### src/rtl/reaction_session_ctrl_if.sv
// Signal bundle between the session controller and its surroundings:
// start/button/random inputs in, LED, progress and score outputs back.
interface reaction_session_ctrl_if;
   logic       start;
   logic       btn;
   logic [7:0] rand_val;
   logic       led;
   logic       busy;
   logic [2:0] round_idx;
   logic [9:0] result;
   logic       result_valid;
   logic       false_start;
   logic [9:0] best;
   logic [9:0] avg;
   logic       session_done;

   modport master (
      output start, btn, rand_val,
      input  led, busy, round_idx, result, result_valid, false_start,
             best, avg, session_done
   );

   modport slave (
      input  start, btn, rand_val,
      output led, busy, round_idx, result, result_valid, false_start,
             best, avg, session_done
   );
endinterface

### src/rtl/reaction_session_ctrl.sv
// Multi-round reaction-time session sequencer. Runs on a free-running tick
// divider; each round waits a random number of ticks, lights the LED and
// times the button press. Tracks best time and the session average.
module reaction_session_ctrl #(
   parameter int CLK_DIV   = 500000,
   parameter int ROUNDS    = 5,
   parameter int MIN_WAIT  = 200,
   parameter int WAIT_SPAN = 201,
   parameter int MAX_REACT = 999
) (
   input logic                    clk,
   input logic                    rst,
   reaction_session_ctrl_if.slave bus
);

   localparam int DIV_W  = $clog2(CLK_DIV);
   localparam int WAIT_W = $clog2(MIN_WAIT + WAIT_SPAN);

   localparam logic [DIV_W-1:0] DIV_LAST = DIV_W'(CLK_DIV - 1);
   localparam logic [9:0]       MAX_R    = 10'(MAX_REACT);
   localparam logic [2:0]       LAST_RND = 3'(ROUNDS - 1);

   typedef enum logic [2:0] {
      S_IDLE,
      S_WAIT,
      S_LIGHT,
      S_RECORD,
      S_DONE
   } state_t;

   state_t             state;
   logic [DIV_W-1:0]   div_cnt;
   logic               tick;
   logic               start_prev;
   logic               btn_prev;
   logic               start_re;
   logic               btn_re;
   logic [WAIT_W-1:0]  wait_cnt;
   logic [9:0]         react_cnt;
   logic [9:0]         captured;
   logic [13:0]        sum;
   logic [13:0]        sum_next;

   logic               led;
   logic               busy;
   logic [2:0]         round_idx;
   logic [9:0]         result;
   logic               result_valid;
   logic               false_start;
   logic [9:0]         best;
   logic [9:0]         avg;
   logic               session_done;

   // Random wait length for a new round or after a false start.
   function automatic logic [WAIT_W-1:0] wait_load(input logic [7:0] r);
      return WAIT_W'(MIN_WAIT + (int'(r) % WAIT_SPAN));
   endfunction

   // Reaction counter increment that sticks at the timeout value.
   function automatic logic [9:0] sat_inc(input logic [9:0] v);
      return (v == MAX_R) ? v : v + 10'd1;
   endfunction

   function automatic logic [9:0] min10(input logic [9:0] a, input logic [9:0] b);
      return (b < a) ? b : a;
   endfunction

   // Floor of the session mean.
   function automatic logic [9:0] mean(input logic [13:0] total);
      return 10'(total / 14'(ROUNDS));
   endfunction

   assign tick     = (div_cnt == DIV_LAST);
   assign start_re = bus.start & ~start_prev;
   assign btn_re   = bus.btn & ~btn_prev;
   assign sum_next = sum + 14'(captured);

   // Free-running tick divider; the FSM never restarts it.
   always_ff @(posedge clk or posedge rst) begin
      if (rst)       div_cnt <= '0;
      else if (tick) div_cnt <= '0;
      else           div_cnt <= div_cnt + 1'b1;
   end

   // Previous levels of start and button for rising-edge detection.
   always_ff @(posedge clk or posedge rst) begin
      if (rst) begin
         start_prev <= 1'b0;
         btn_prev   <= 1'b0;
      end else begin
         start_prev <= bus.start;
         btn_prev   <= bus.btn;
      end
   end

   // Session FSM; every output is registered and changes with the state.
   always_ff @(posedge clk or posedge rst) begin
      if (rst) begin
         state        <= S_IDLE;
         wait_cnt     <= '0;
         react_cnt    <= '0;
         captured     <= '0;
         sum          <= '0;
         led          <= 1'b0;
         busy         <= 1'b0;
         round_idx    <= '0;
         result       <= '0;
         result_valid <= 1'b0;
         false_start  <= 1'b0;
         best         <= MAX_R;
         avg          <= '0;
         session_done <= 1'b0;
      end else begin
         result_valid <= 1'b0;
         false_start  <= 1'b0;
         unique case (state)
            S_IDLE: begin
               if (start_re) begin
                  sum       <= '0;
                  best      <= MAX_R;
                  round_idx <= '0;
                  wait_cnt  <= wait_load(bus.rand_val);
                  busy      <= 1'b1;
                  state     <= S_WAIT;
               end
            end
            S_WAIT: begin
               // An early press restarts the wait and beats a same-cycle tick.
               if (btn_re) begin
                  false_start <= 1'b1;
                  wait_cnt    <= wait_load(bus.rand_val);
               end else if (tick) begin
                  if (wait_cnt == '0) begin
                     react_cnt <= '0;
                     led       <= 1'b1;
                     state     <= S_LIGHT;
                  end else begin
                     wait_cnt <= wait_cnt - 1'b1;
                  end
               end
            end
            S_LIGHT: begin
               // Press captures the count before any same-cycle increment.
               if (btn_re) begin
                  captured <= react_cnt;
                  led      <= 1'b0;
                  state    <= S_RECORD;
               end else if (tick) begin
                  if (react_cnt == MAX_R) begin
                     captured <= MAX_R;
                     led      <= 1'b0;
                     state    <= S_RECORD;
                  end else begin
                     react_cnt <= sat_inc(react_cnt);
                  end
               end
            end
            S_RECORD: begin
               result       <= captured;
               result_valid <= 1'b1;
               sum          <= sum_next;
               best         <= min10(best, captured);
               if (round_idx == LAST_RND) begin
                  avg          <= mean(sum_next);
                  busy         <= 1'b0;
                  session_done <= 1'b1;
                  state        <= S_DONE;
               end else begin
                  round_idx <= round_idx + 3'd1;
                  wait_cnt  <= wait_load(bus.rand_val);
                  state     <= S_WAIT;
               end
            end
            S_DONE: begin
               if (start_re) begin
                  session_done <= 1'b0;
                  state        <= S_IDLE;
               end
            end
            default: state <= S_IDLE;
         endcase
      end
   end

   assign bus.led          = led;
   assign bus.busy         = busy;
   assign bus.round_idx    = round_idx;
   assign bus.result       = result;
   assign bus.result_valid = result_valid;
   assign bus.false_start  = false_start;
   assign bus.best         = best;
   assign bus.avg          = avg;
   assign bus.session_done = session_done;

endmodule

### src/flat_wrapper.sv
// flat-port wrapper written by rule: the top's interface ports become plain ports
module reaction_session_ctrl_flat 
#(
   parameter int CLK_DIV   = 500000,
   parameter int ROUNDS    = 5,
   parameter int MIN_WAIT  = 200,
   parameter int WAIT_SPAN = 201,
   parameter int MAX_REACT = 999
)
  (clk, rst, bus_start, bus_btn, bus_rand_val, bus_led, bus_busy, bus_round_idx, bus_result, bus_result_valid, bus_false_start, bus_best, bus_avg, bus_session_done);
  reaction_session_ctrl_if bus_i ();
  input logic clk;
  input logic rst;
  input wire logic [$bits(bus_i.start)-1:0] bus_start;
  input wire logic [$bits(bus_i.btn)-1:0] bus_btn;
  input wire logic [$bits(bus_i.rand_val)-1:0] bus_rand_val;
  output wire logic [$bits(bus_i.led)-1:0] bus_led;
  output wire logic [$bits(bus_i.busy)-1:0] bus_busy;
  output wire logic [$bits(bus_i.round_idx)-1:0] bus_round_idx;
  output wire logic [$bits(bus_i.result)-1:0] bus_result;
  output wire logic [$bits(bus_i.result_valid)-1:0] bus_result_valid;
  output wire logic [$bits(bus_i.false_start)-1:0] bus_false_start;
  output wire logic [$bits(bus_i.best)-1:0] bus_best;
  output wire logic [$bits(bus_i.avg)-1:0] bus_avg;
  output wire logic [$bits(bus_i.session_done)-1:0] bus_session_done;
  assign bus_i.start = bus_start;
  assign bus_i.btn = bus_btn;
  assign bus_i.rand_val = bus_rand_val;
  assign bus_led = bus_i.led;
  assign bus_busy = bus_i.busy;
  assign bus_round_idx = bus_i.round_idx;
  assign bus_result = bus_i.result;
  assign bus_result_valid = bus_i.result_valid;
  assign bus_false_start = bus_i.false_start;
  assign bus_best = bus_i.best;
  assign bus_avg = bus_i.avg;
  assign bus_session_done = bus_i.session_done;
  reaction_session_ctrl #(.CLK_DIV(CLK_DIV), .ROUNDS(ROUNDS), .MIN_WAIT(MIN_WAIT), .WAIT_SPAN(WAIT_SPAN), .MAX_REACT(MAX_REACT)) u_core (.clk(clk), .rst(rst), .bus(bus_i));
endmodule
### config.mk
export PLATFORM = ihp-sg13g2
export DESIGN_NAME = reaction_session_ctrl_flat
export DESIGN_NICKNAME = d
export VERILOG_FILES = /design/src/rtl/reaction_session_ctrl_if.sv /design/src/rtl/reaction_session_ctrl.sv /design/src/flat_wrapper.sv
export SDC_FILE = /design/constraint.sdc
export NUM_CORES = 1
export LEC_CHECK = 0
export BUFFER_PORTS_ARGS = -buffer_cell sg13g2_buf_4
export CAP_MARGIN = 20
export CORE_UTILIZATION = 30
export CTS_CLUSTER_DIAMETER = 80
export DETAILED_ROUTE_END_ITERATION = 8
export GPL_ROUTABILITY_DRIVEN = 0
export GPL_TIMING_DRIVEN = 0
export PLACE_DENSITY = 0.44
export SETUP_SLACK_MARGIN = 0.5
export SYNTH_ARGS = -nofsm -noshare
export SYNTH_HDL_FRONTEND = slang
export SYNTH_SLANG_ARGS = --single-unit
### constraint.sdc
create_clock -name clk -period 4.12 [get_ports clk]
set_input_delay 0.412 -clock clk [delete_from_list [all_inputs] [get_ports clk]]
set_output_delay 0.412 -clock clk [all_outputs]
set_load 0.005 [all_outputs]
==> summary.txt, run 1 <==
Timing
  – Hold WS: 0.202 ns
  – Worst Slack Setup Final: about 0.27 ns
  – Final Hold Viols: 0
  – RSZ-0062 raised after global routing: true
  – Max-slew headroom: 85.1%
  – Final setup fails: 0
  – Min cycle time layout: roughly 3.8 ns
  – Final Skew: 0.00436 ns
  – Pins over their fanout limit: 1
  – Max Slew Vio Count: 0
  – Slew @ Worst Pin: about 0.37 ns
  – Peak Freq: 260 MHz
  – Final cycle utilization of the critical path: around 93%

Clock network
  – Root buf cell: buf_8
  – CTS tree: built
  – CTS Sinks: about 110
  – Clock transition at path regs: about 0.03 ns
  – Latest clock arrival within the worst-skew pair: approximately 0.3 ns
  – H-tree lvl count: 4
  – Total CTS buffers: 17
  – CTS hold repair buffers: 0
  – Clk buf depth: 2

Setup path
  – Worst setup SP type: register
  – Largest fanout on the critical path: 5
  – Setup slack, reg-to-reg: roughly 0.27 ns
  – CP endpoint kind: register
  – Crit-path most repeated cell: buf_1
  – Arr. time, crit path: between 4 and 5 ns
  – Crit Path Category: register to register
  – Crit path max-delay cell type: and4_1
  – Required @ worst endpoint: between 4 and 5 ns
  – Crit-path max cell delay: approximately 0.21 ns

GRT
  – Congestion Overflow GR: 0
  – All-Layer GR Usage: under 10%
  – Vias in the first global route: roughly 7700
  – Largest net degree at the start of global routing: 17
  – Initial antenna violation count: 0
  – First-pass GRT wire length: just over 50000 um

Cells and area
  – # nets final: 1199
  – Synth-to-Final Area Change: 19.5%
  – Final Util: ~36%
  – Most frequent cells in the layout: 160 x buf_1, 141 x o21ai_1, 103 x dfrbpq_1
  – Fillers: between 3000 and 4000
  – Diode count: 0
  – Most common cell after layout, fill and taps aside: buf_1
  – Post-route cell area: between 0.015 and 0.02 mm2
  – Register area: roughly 0.0051 mm2
  – Share of cells above drive strength 1: 14.7%
  – Multi-input logic area: approximately 0.0073 mm2

Route
  – Metal3 wire len: ~15000 um
  – Length of routed wiring on Metal2: about 17000 um
  – DRC viols: 0
  – Per-cell routed wire length: between 20 and 30 um
  – 1st-pass router iterations: 4
  – Total number of vias: between 7000 and 8000
  – Post-Route WL: between 30000 and 40000 um
  – Vias/cell: between 6 and 7
  – Uppermost layer routed: Metal4
  – Drt first-iter violations: 485
  – Metal4 Routed Length: about 960 um
  – Antenna Nets Post-Route: 0

Place
  – Pre-CTS setup slack: -0.347 ns
  – Port bufs: 48
  – Dpl cell area: between 0.015 and 0.02 mm2
  – DPL Wire Length: 25300 um

Synthesis
  – Post-Syn Instances: 986
  – Sequential area share after synthesis: between 30% and 40%
  – Syn nets: 998
  – Synth Cell Area: around 0.014 mm2
  – YS warnings: 1
  – Syn Area/Cell: 14.0 um2
  – Netlist cell types: 43
  – FF+latch count, synth: ~110

Floorplanning
  – Num ports: 50
  – Die width: around 250 um
  – Core ar.: between 0.04 and 0.05 mm2
  – Tap Cells: 0
  – Initial core utilization: between 30% and 40%
  – Row count: 56
  – Die footprint: 0.0624 mm2
  – Chip height: 250 um

Min path
  – Hold Crit Class: input pin to register

Job
  – Max-cap viol count: 0

Status
  – Status: finished with violations
  – Failing checks: max-fanout violations
## synthesized netlist by cell type (all sizes together)
master | instances | share of area (%)
mux2 | 7 | 0.94
dfrbpq | 105 | 37
nand3 | 53 | 3.5
or3 | 9 | 0.84
nor2b | 7 | 0.46
a21oi | 72 | 4.8
nor2 | 81 | 4.3
buf | 92 | 8.1
nand3b | 2 | 0.18
o21ai | 141 | 9.2
nand4 | 20 | 1.6
mux4 | 1 | 0.28
a22oi | 28 | 2.2
or2 | 9 | 0.62
xnor2 | 39 | 4.1
nand2b | 15 | 0.98
a221oi | 24 | 2.5
and2 | 18 | 1.2
xor2 | 14 | 1.5
a21o | 17 | 1.6
or4 | 5 | 0.55
nand2 | 104 | 5.5
nor4 | 13 | 1.3
inv | 60 | 2.5
nor3 | 33 | 2.5
and3 | 10 | 0.92
and4 | 7 | 0.75
## flip-flops by register name, summed over array words and instances (netlist names)
| signal | count |
|---|---|
| u_core.state | 3 |
| u_core.bus.result | 10 |
| u_core.btn_prev | 1 |
| u_core.bus.false_start | 1 |
| u_core.bus.busy | 1 |
| u_core.bus.result_valid | 1 |
| u_core.start_prev | 1 |
| u_core.bus.session_done | 1 |
| u_core.bus.round_idx | 3 |
| u_core.bus.avg | 10 |
| u_core.react_cnt | 10 |
| u_core.bus.led | 1 |
| u_core.bus.best | 10 |
| u_core.sum | 14 |
| u_core.div_cnt | 19 |
| u_core.captured | 10 |
| u_core.wait_cnt | 9 |
## logic make-up (layout without fill, tap and decap cells)
kind of cell / after synthesis / count (layout) / synth area share (%)
XOR/XNOR: 53 / 53 / 5.56
AND/OR/NAND/NOR: 386 / 386 / 25.2
flip-flops: 105 / 105 / 37.1
multiplexers: 8 / 8 / 1.22
buffers and inverters: 152 / 358 / 10.6
AO/OA/AOI/OAI: 282 / 282 / 20.3
## worst max-delay path, delay by kind of cell, from the launching register on
kind	cells	cell delay, ns
buf+inv	14	1.24
simple gates	10	1.12
compound gates	8	0.99
flops	1	0.19
mux	1	0.19
## what timing repair did
item	4_1_cts	5_1_grt
setup buffers	54	13
setup endpoints to repair	5	4
resized for setup	29	10
pin swaps	39	22
## layout make-up
type / count / share of cell area, %
clock inverter: 7 / 0.230
sequential: 105 / 31.1
buffer: 92 / 6.96
clock buffer: 17 / 4.53
multi-input combinational: 729 / 44.2
timing repair buffer: 182 / 10.9
inverter: 60 / 2.05
## worst paths after layout
path / startpoint / end / depth (start not counted)
max in group asynchronous: rst / u_core.div_cnt[9] / 6
hold / removal: bus_start / u_core.start_prev / 1
hold reg to reg: u_core.div_cnt[4] / u_core.div_cnt[4] / 1
setup / recovery: u_core.captured[4] / u_core.bus.avg[0] / 33
min in group asynchronous: rst / u_core.bus.result[7] / 4
setup reg to reg: u_core.captured[4] / u_core.bus.avg[0] / 33
## routing by layer
| layer | GRT usage, % | vias up |
|---|---|---|
| Metal1 | - | 3923 |
| Metal2 | 17.0 | 3534 |
| Metal3 | 11.4 | 162 |
| Metal4 | 0.216 | 0 |
| Metal5 | 0 | - |
## metrics by stage
stage	setup TNS [ns]	std cells
global placement	0	1034
finish	0	1192
detailed placement	-0.642	1101
CTS	0	1179
floorplan	0	986
global route	0	1192
Power of run 1 is left out: the tool's default activity adds up to more than one toggle a clock period on the data nets, which glitch-free logic cannot reach.
==> run 2, diff against run 1 <==
PLACE_DENSITY = 0.46   (was 0.44)
clock period = 3.2 ns   (was 4.12 ns; I/O delays follow)
==> run 2 against run 1 <==
Net effect: the flow finishes with violations (max-fanout violations, negative setup slack); cell area is 1.1% higher; worst setup slack worse by 0.86 ns; non-clock buffer count is 6 lower; critical endpoint unchanged.
==> summary.txt, run 2 (same netlist as run 1, synthesis figures left out) <==
Status
  – Status: finished with violations
  – Failing checks: max-fanout violations, negative setup slack

Floorplanning
  – Initial core utilization: 30.5% (unchanged)
  – Num ports: 50 (unchanged)
  – Tap Cells: 0 (unchanged)
  – Core ar.: 0.0454 mm2 (unchanged)
  – Die width: 250 um (unchanged)
  – Die footprint: 0.0624 mm2 (unchanged)
  – Chip height: 250 um (unchanged)
  – Row count: 56 (unchanged)

Route
  – Metal4 Routed Length: 1270 um (+32%)
  – 1st-pass router iterations: 4 (unchanged)
  – Post-Route WL: 32700 um (-0.57%)
  – Metal3 wire len: 14800 um (-0.72%)
  – Drt first-iter violations: 397 (-18%)
  – Per-cell routed wire length: 27.5 um (about the same)
  – Length of routed wiring on Metal2: 16500 um (-2.6%)
  – Vias/cell: 6.45 (+0.98%)
  – Total number of vias: 7655 (+0.47%)
  – DRC viols: 0 (unchanged)
  – Antenna Nets Post-Route: 0 (unchanged)

Clock network
  – CTS hold repair buffers: 0 (unchanged)
  – Clock transition at path regs: 0.03 ns (about the same)
  – Clk buf depth: 2 (unchanged)
  – CTS Sinks: 105 (unchanged)
  – Total CTS buffers: 17 (unchanged)
  – CTS tree: built
  – Root buf cell: buf_8
  – Latest clock arrival within the worst-skew pair: 0.31 ns (about the same)
  – H-tree lvl count: 4 (unchanged)

Setup path
  – Worst path top cell family by delay: compound AO/OA/AOI/OAI gates
  – Crit Path Category: register to register
  – Worst setup SP type: register
  – Arr. time, crit path: 3.97 ns (-0.04 ns)
  – Required @ worst endpoint: 3.38 ns (-0.90 ns)
  – CP Buf/Inv Count: 12 (-2)
  – CP endpoint kind: register
  – Crit-path max cell delay: 0.26 ns (+0.05 ns)
  – Largest fanout on the critical path: 7 (+2)
  – Crit path max-delay cell type: a221oi_1

Timing
  – Slew @ Worst Pin: 0.449 ns (+0.0754 ns)
  – Max Slew Vio Count: 0 (unchanged)
  – Final setup fails: 5 (+5)
  – Hold WS: 0.112 ns (-0.0904 ns)
  – Final Skew: 0.0169 ns (+0.0125 ns)
  – Final Hold Viols: 0 (unchanged)
  – Peak Freq: 264 MHz (+1.5%)
  – Min cycle time layout: 3.79 ns (-0.0575 ns)
  – Max-slew headroom: 82.1% (-3.0 points)
  – Pins over their fanout limit: 1 (unchanged)
  – Worst Slack Setup Final: -0.591 ns (-0.862 ns)
  – Final cycle utilization of the critical path: 118% (+25 points)
  – RSZ-0062 raised after global routing: true

Place
  – DPL Wire Length: 25000 um (-1.2%)
  – Port bufs: 48 (unchanged)
  – Pre-CTS setup slack: -1.17 ns (-0.820 ns)

GRT
  – All-Layer GR Usage: 7.03% (about the same)
  – First-pass GRT wire length: 51300 um (+0.18%)
  – Initial antenna violation count: 0 (unchanged)
  – Largest net degree at the start of global routing: 17 (unchanged)
  – Congestion Overflow GR: 0 (unchanged)
  – Vias in the first global route: 7796 (+0.74%)

Cells and area
  – # nets final: 1193 (-0.50%)
  – Largest register FFs: 19 (unchanged)
  – Biggest regs: u_core.div_cnt x19, u_core.sum x14
  – Share of cells above drive strength 1: 15.5% (+0.83 points)
  – Most frequent cells in the layout: 152 x buf_1, 141 x o21ai_1, 103 x dfrbpq_1
  – Most flop-heavy register: u_core.div_cnt
  – Synth-to-Final Area Change: 20.8%
  – Diode count: 0 (unchanged)
  – Most common cell after layout, fill and taps aside: buf_1

Min path
  – Hold Crit Class: input pin to register

Job
  – Max-cap viol count: 0 (unchanged)
[run 2: timing repair]
item,in CTS,in global routing
gates resized for setup,57,12
pin swaps,51,19
setup endpoints to repair,10,15
setup buffers,51,11
[run 2: final timing paths]
| check | startpoint | end | slack [ns] | cells past startpoint |
|---|---|---|---|---|
| min in group asynchronous | rst | u_core.bus.result[4] | 0.59 | 4 |
| max in group asynchronous | rst | u_core.bus.round_idx[2] | 2.12 | 6 |
| worst max-delay path | u_core.sum[4] | u_core.bus.avg[0] | -0.59 | 31 |
| worst min-delay path | bus_start | u_core.start_prev | 0.11 | 1 |
| worst max register to register | u_core.sum[4] | u_core.bus.avg[0] | -0.59 | 31 |
| worst min register to register | u_core.div_cnt[3] | u_core.div_cnt[3] | 0.28 | 1 |
[run 2: through the flow]
step | TNS (ns) | cells | utilization (%) | area, um2
2_1_floorplan | -0.118 | 986 | - | 13900
3_3_place_gp | -17.03 | 1034 | 32.1 | 14600
3_5_place_dp | -4.43 | 1100 | 33.1 | 15000
4_1_cts | -1.35 | 1175 | 36.5 | 16600
5_1_grt | -3.06 | 1186 | 36.8 | 16700
6_report | -1.88 | 1186 | 36.8 | 16700
[run 2: layer usage]
metal / vias to the layer above / part of all wire (%) / GRT usage, %
Metal1: 3915 / - / -
Metal2: 3532 / 51 / 16.8
Metal3: 202 / 45 / 11.6
Metal4: 6 / 3.9 / 0.250
Metal5: - / 0.17 / 0
[run 2: layout make-up]
type	instances	area, um2
fill	2970	28700
buffer	92	1200
multi-input combinational	729	7340
inverter	60	339
timing repair buffer	176	1910
clock inverter	7	38.1
clock buffer	17	749
sequential	105	5150
Power of run 2 is left out for the same reason.
==> run 3, diff against run 2 <==
CELL_PAD_IN_SITES_DETAIL_PLACEMENT = 1   (was not set)
CELL_PAD_IN_SITES_GLOBAL_PLACEMENT = 1   (was not set)
PLACE_DENSITY = 0.56   (was 0.46)
==> run 3 against run 2 <==
Net effect: the flow still finishes with violations (max-fanout violations, negative setup slack); maximum frequency down 0.66%; die area unchanged; register-to-register slack worse by 0.03 ns; wire length up 9.5%; count of clock-buffer cells in the layout unchanged; hold slack worse by 0.0037 ns; core utilization down 0.28 points; sequential share of layout area up 0.24 points; worst setup slack worse by 0.025 ns; critical path type unchanged; largest cell class unchanged; highest routed layer unchanged.
==> summary.txt, run 3 (same netlist as run 1, synthesis figures left out) <==
Status
  – Status: finished with violations
  – Failing checks: max-fanout violations, negative setup slack

Timing
  – Max Slew Vio Count: 0 (unchanged)
  – Slew @ Worst Pin: 0.456 ns (+0.00706 ns)
  – Final setup fails: 5 (unchanged)
  – Final Skew: 0.0114 ns (-0.00551 ns)
  – Final Hold Viols: 0 (unchanged)
  – Peak Freq: 262 MHz (-0.66%)
  – Max-slew headroom: 81.8% (-0.28 points)
  – Fin Setup TNS: -2.00 ns (-0.116 ns)
  – RSZ-0062 raised after global routing: true
  – Final cycle utilization of the critical path: 119% (+0.78 points)
  – Min cycle time layout: 3.82 ns (+0.0250 ns)
  – Pins over their fanout limit: 1 (unchanged)
  – Worst Slack Setup Final: -0.616 ns (-0.0250 ns)

Min path
  – Hold Crit Class: input pin to register

Setup path
  – Worst setup SP type: register
  – Crit path max-delay cell type: a221oi_1
  – Required @ worst endpoint: 3.37 ns (about the same)
  – Arr. time, crit path: 3.98 ns (about the same)
  – Largest fanout on the critical path: 7 (unchanged)
  – Crit-path max cell delay: 0.20 ns (-0.06 ns)
  – CP endpoint kind: register
  – Crit Path Category: register to register
  – Setup slack, reg-to-reg: -0.62 ns (-0.03 ns)
  – Crit-path most repeated cell: a221oi_1

Route
  – Vias/cell: 6.46 (+0.11%)
  – Total number of vias: 7605 (-0.65%)
  – DRC viols: 0 (unchanged)
  – Drt first-iter violations: 349 (-12%)
  – 1st-pass router iterations: 5 (+1)
  – Per-cell routed wire length: 30.4 um (+10%)
  – Post-Route WL: 35800 um (+9.5%)
  – Antenna Nets Post-Route: 0 (unchanged)

Cells and area
  – Synth-to-Final Area Change: 19.8%
  – Diode count: 0 (unchanged)
  – Most common cell after layout, fill and taps aside: o21ai_1
  – Final Util: 36.5% (-0.28 points)
  – Post-route cell area: 0.0166 mm2 (-0.76%)
  – Most flop-heavy register: u_core.div_cnt
  – Share of cells above drive strength 1: 16.0% (+0.46 points)
  – # nets final: 1184 (-0.75%)
  – Largest register FFs: 19 (unchanged)
  – Biggest regs: u_core.div_cnt x19, u_core.sum x14
  – Most frequent cells in the layout: 141 x o21ai_1, 139 x buf_1, 103 x dfrbpq_1

GRT
  – Initial antenna violation count: 0 (unchanged)
  – GR peak layer: Metal2
  – Metal4 Track Usage GR: 0.209% (-0.042 points)
  – Largest net degree at the start of global routing: 17 (unchanged)
  – All-Layer GR Usage: 7.64% (+0.61 points)
  – Metal3 Use GR: 12.2% (+0.60 points)
  – Congestion Overflow GR: 0 (unchanged)
  – GR Metal2 Demand/Resource: 18.8% (+2.0 points)
  – First-pass GRT wire length: 55400 um (+8.0%)
  – Vias in the first global route: 7981 (+2.4%)

Floorplanning
  – Core ar.: 0.0454 mm2 (unchanged)
  – Row count: 56 (unchanged)
  – Die width: 250 um (unchanged)
  – Chip height: 250 um (unchanged)
  – Initial core utilization: 30.5% (unchanged)
  – Die footprint: 0.0624 mm2 (unchanged)
  – Tap Cells: 0 (unchanged)
  – Num ports: 50 (unchanged)

Clock network
  – Total CTS buffers: 17 (unchanged)
  – H-tree lvl count: 4 (unchanged)
  – Clk buf depth: 2 (unchanged)
  – CTS tree: built
  – Clock transition at path regs: 0.03 ns (about the same)
  – CTS hold repair buffers: 0 (unchanged)
  – Root buf cell: buf_8
  – Latest clock arrival within the worst-skew pair: 0.31 ns (about the same)
  – CTS Sinks: 105 (unchanged)

Place
  – Dpl cell area: 0.0151 mm2 (about the same)
  – Pre-CTS setup slack: -1.25 ns (-0.0872 ns)
  – Port bufs: 48 (unchanged)
  – DPL Wire Length: 27700 um (+11%)

Job
  – Max-cap viol count: 0 (unchanged)
## run 3: cell count changes in the layout (fill, tap and decap cells not counted), sizes merged
cell  before  now
buf      285  276
## run 3: worst paths after layout
kind,from,end,depth (start not counted)
hold / removal,bus_start,u_core.start_prev,1
min in group asynchronous,rst,u_core.sum[0],4
setup reg to reg,u_core.sum[4],u_core.bus.avg[0],34
setup / recovery,u_core.sum[4],u_core.bus.avg[0],34
hold reg to reg,u_core.div_cnt[3],u_core.div_cnt[3],1
max in group asynchronous,rst,u_core.div_cnt[0],7
## run 3: worst max-delay path, delay by kind of cell, from the launching register on
| family | cells | cell delay, ns |
|---|---|---|
| multiplexers | 1 | 0.17 |
| AO/OA/AOI/OAI | 11 | 1.27 |
| XOR/XNOR | 1 | 0.08 |
| flip-flops | 1 | 0.17 |
| AND/OR/NAND/NOR | 7 | 0.66 |
| buffers and inverters | 14 | 1.32 |
## run 3: what timing repair did
item,in CTS,in global routing
endpoints found under the setup margin,10,11
pin swaps,42,26
resized for setup,46,16
setup buffers,45,7
## run 3: layer usage
layer	wire length, um	up-vias
Metal3	15900	87
Metal5	10	-
Metal4	647	2
Metal1	-	3894
Metal2	19200	3622
## run 3: layout make-up
class / count / area, um2
sequential: 105 / 5150
fill: 3282 / 28800
multi-input combinational: 729 / 7330
clock inverter: 7 / 38.1
clock buffer: 17 / 749
buffer: 92 / 1150
timing repair buffer: 167 / 1840
inverter: 60 / 339
## run 3: per-stage QoR
step / hold slack, ns / instances
floorplan: 0.255 / 986
detailed placement: 0.268 / 1101
finish: 0.108 / 1177
global route: 0.0640 / 1177
CTS: 0.0755 / 1170
global placement: 0.268 / 1034
Power of run 3 is left out for the same reason.
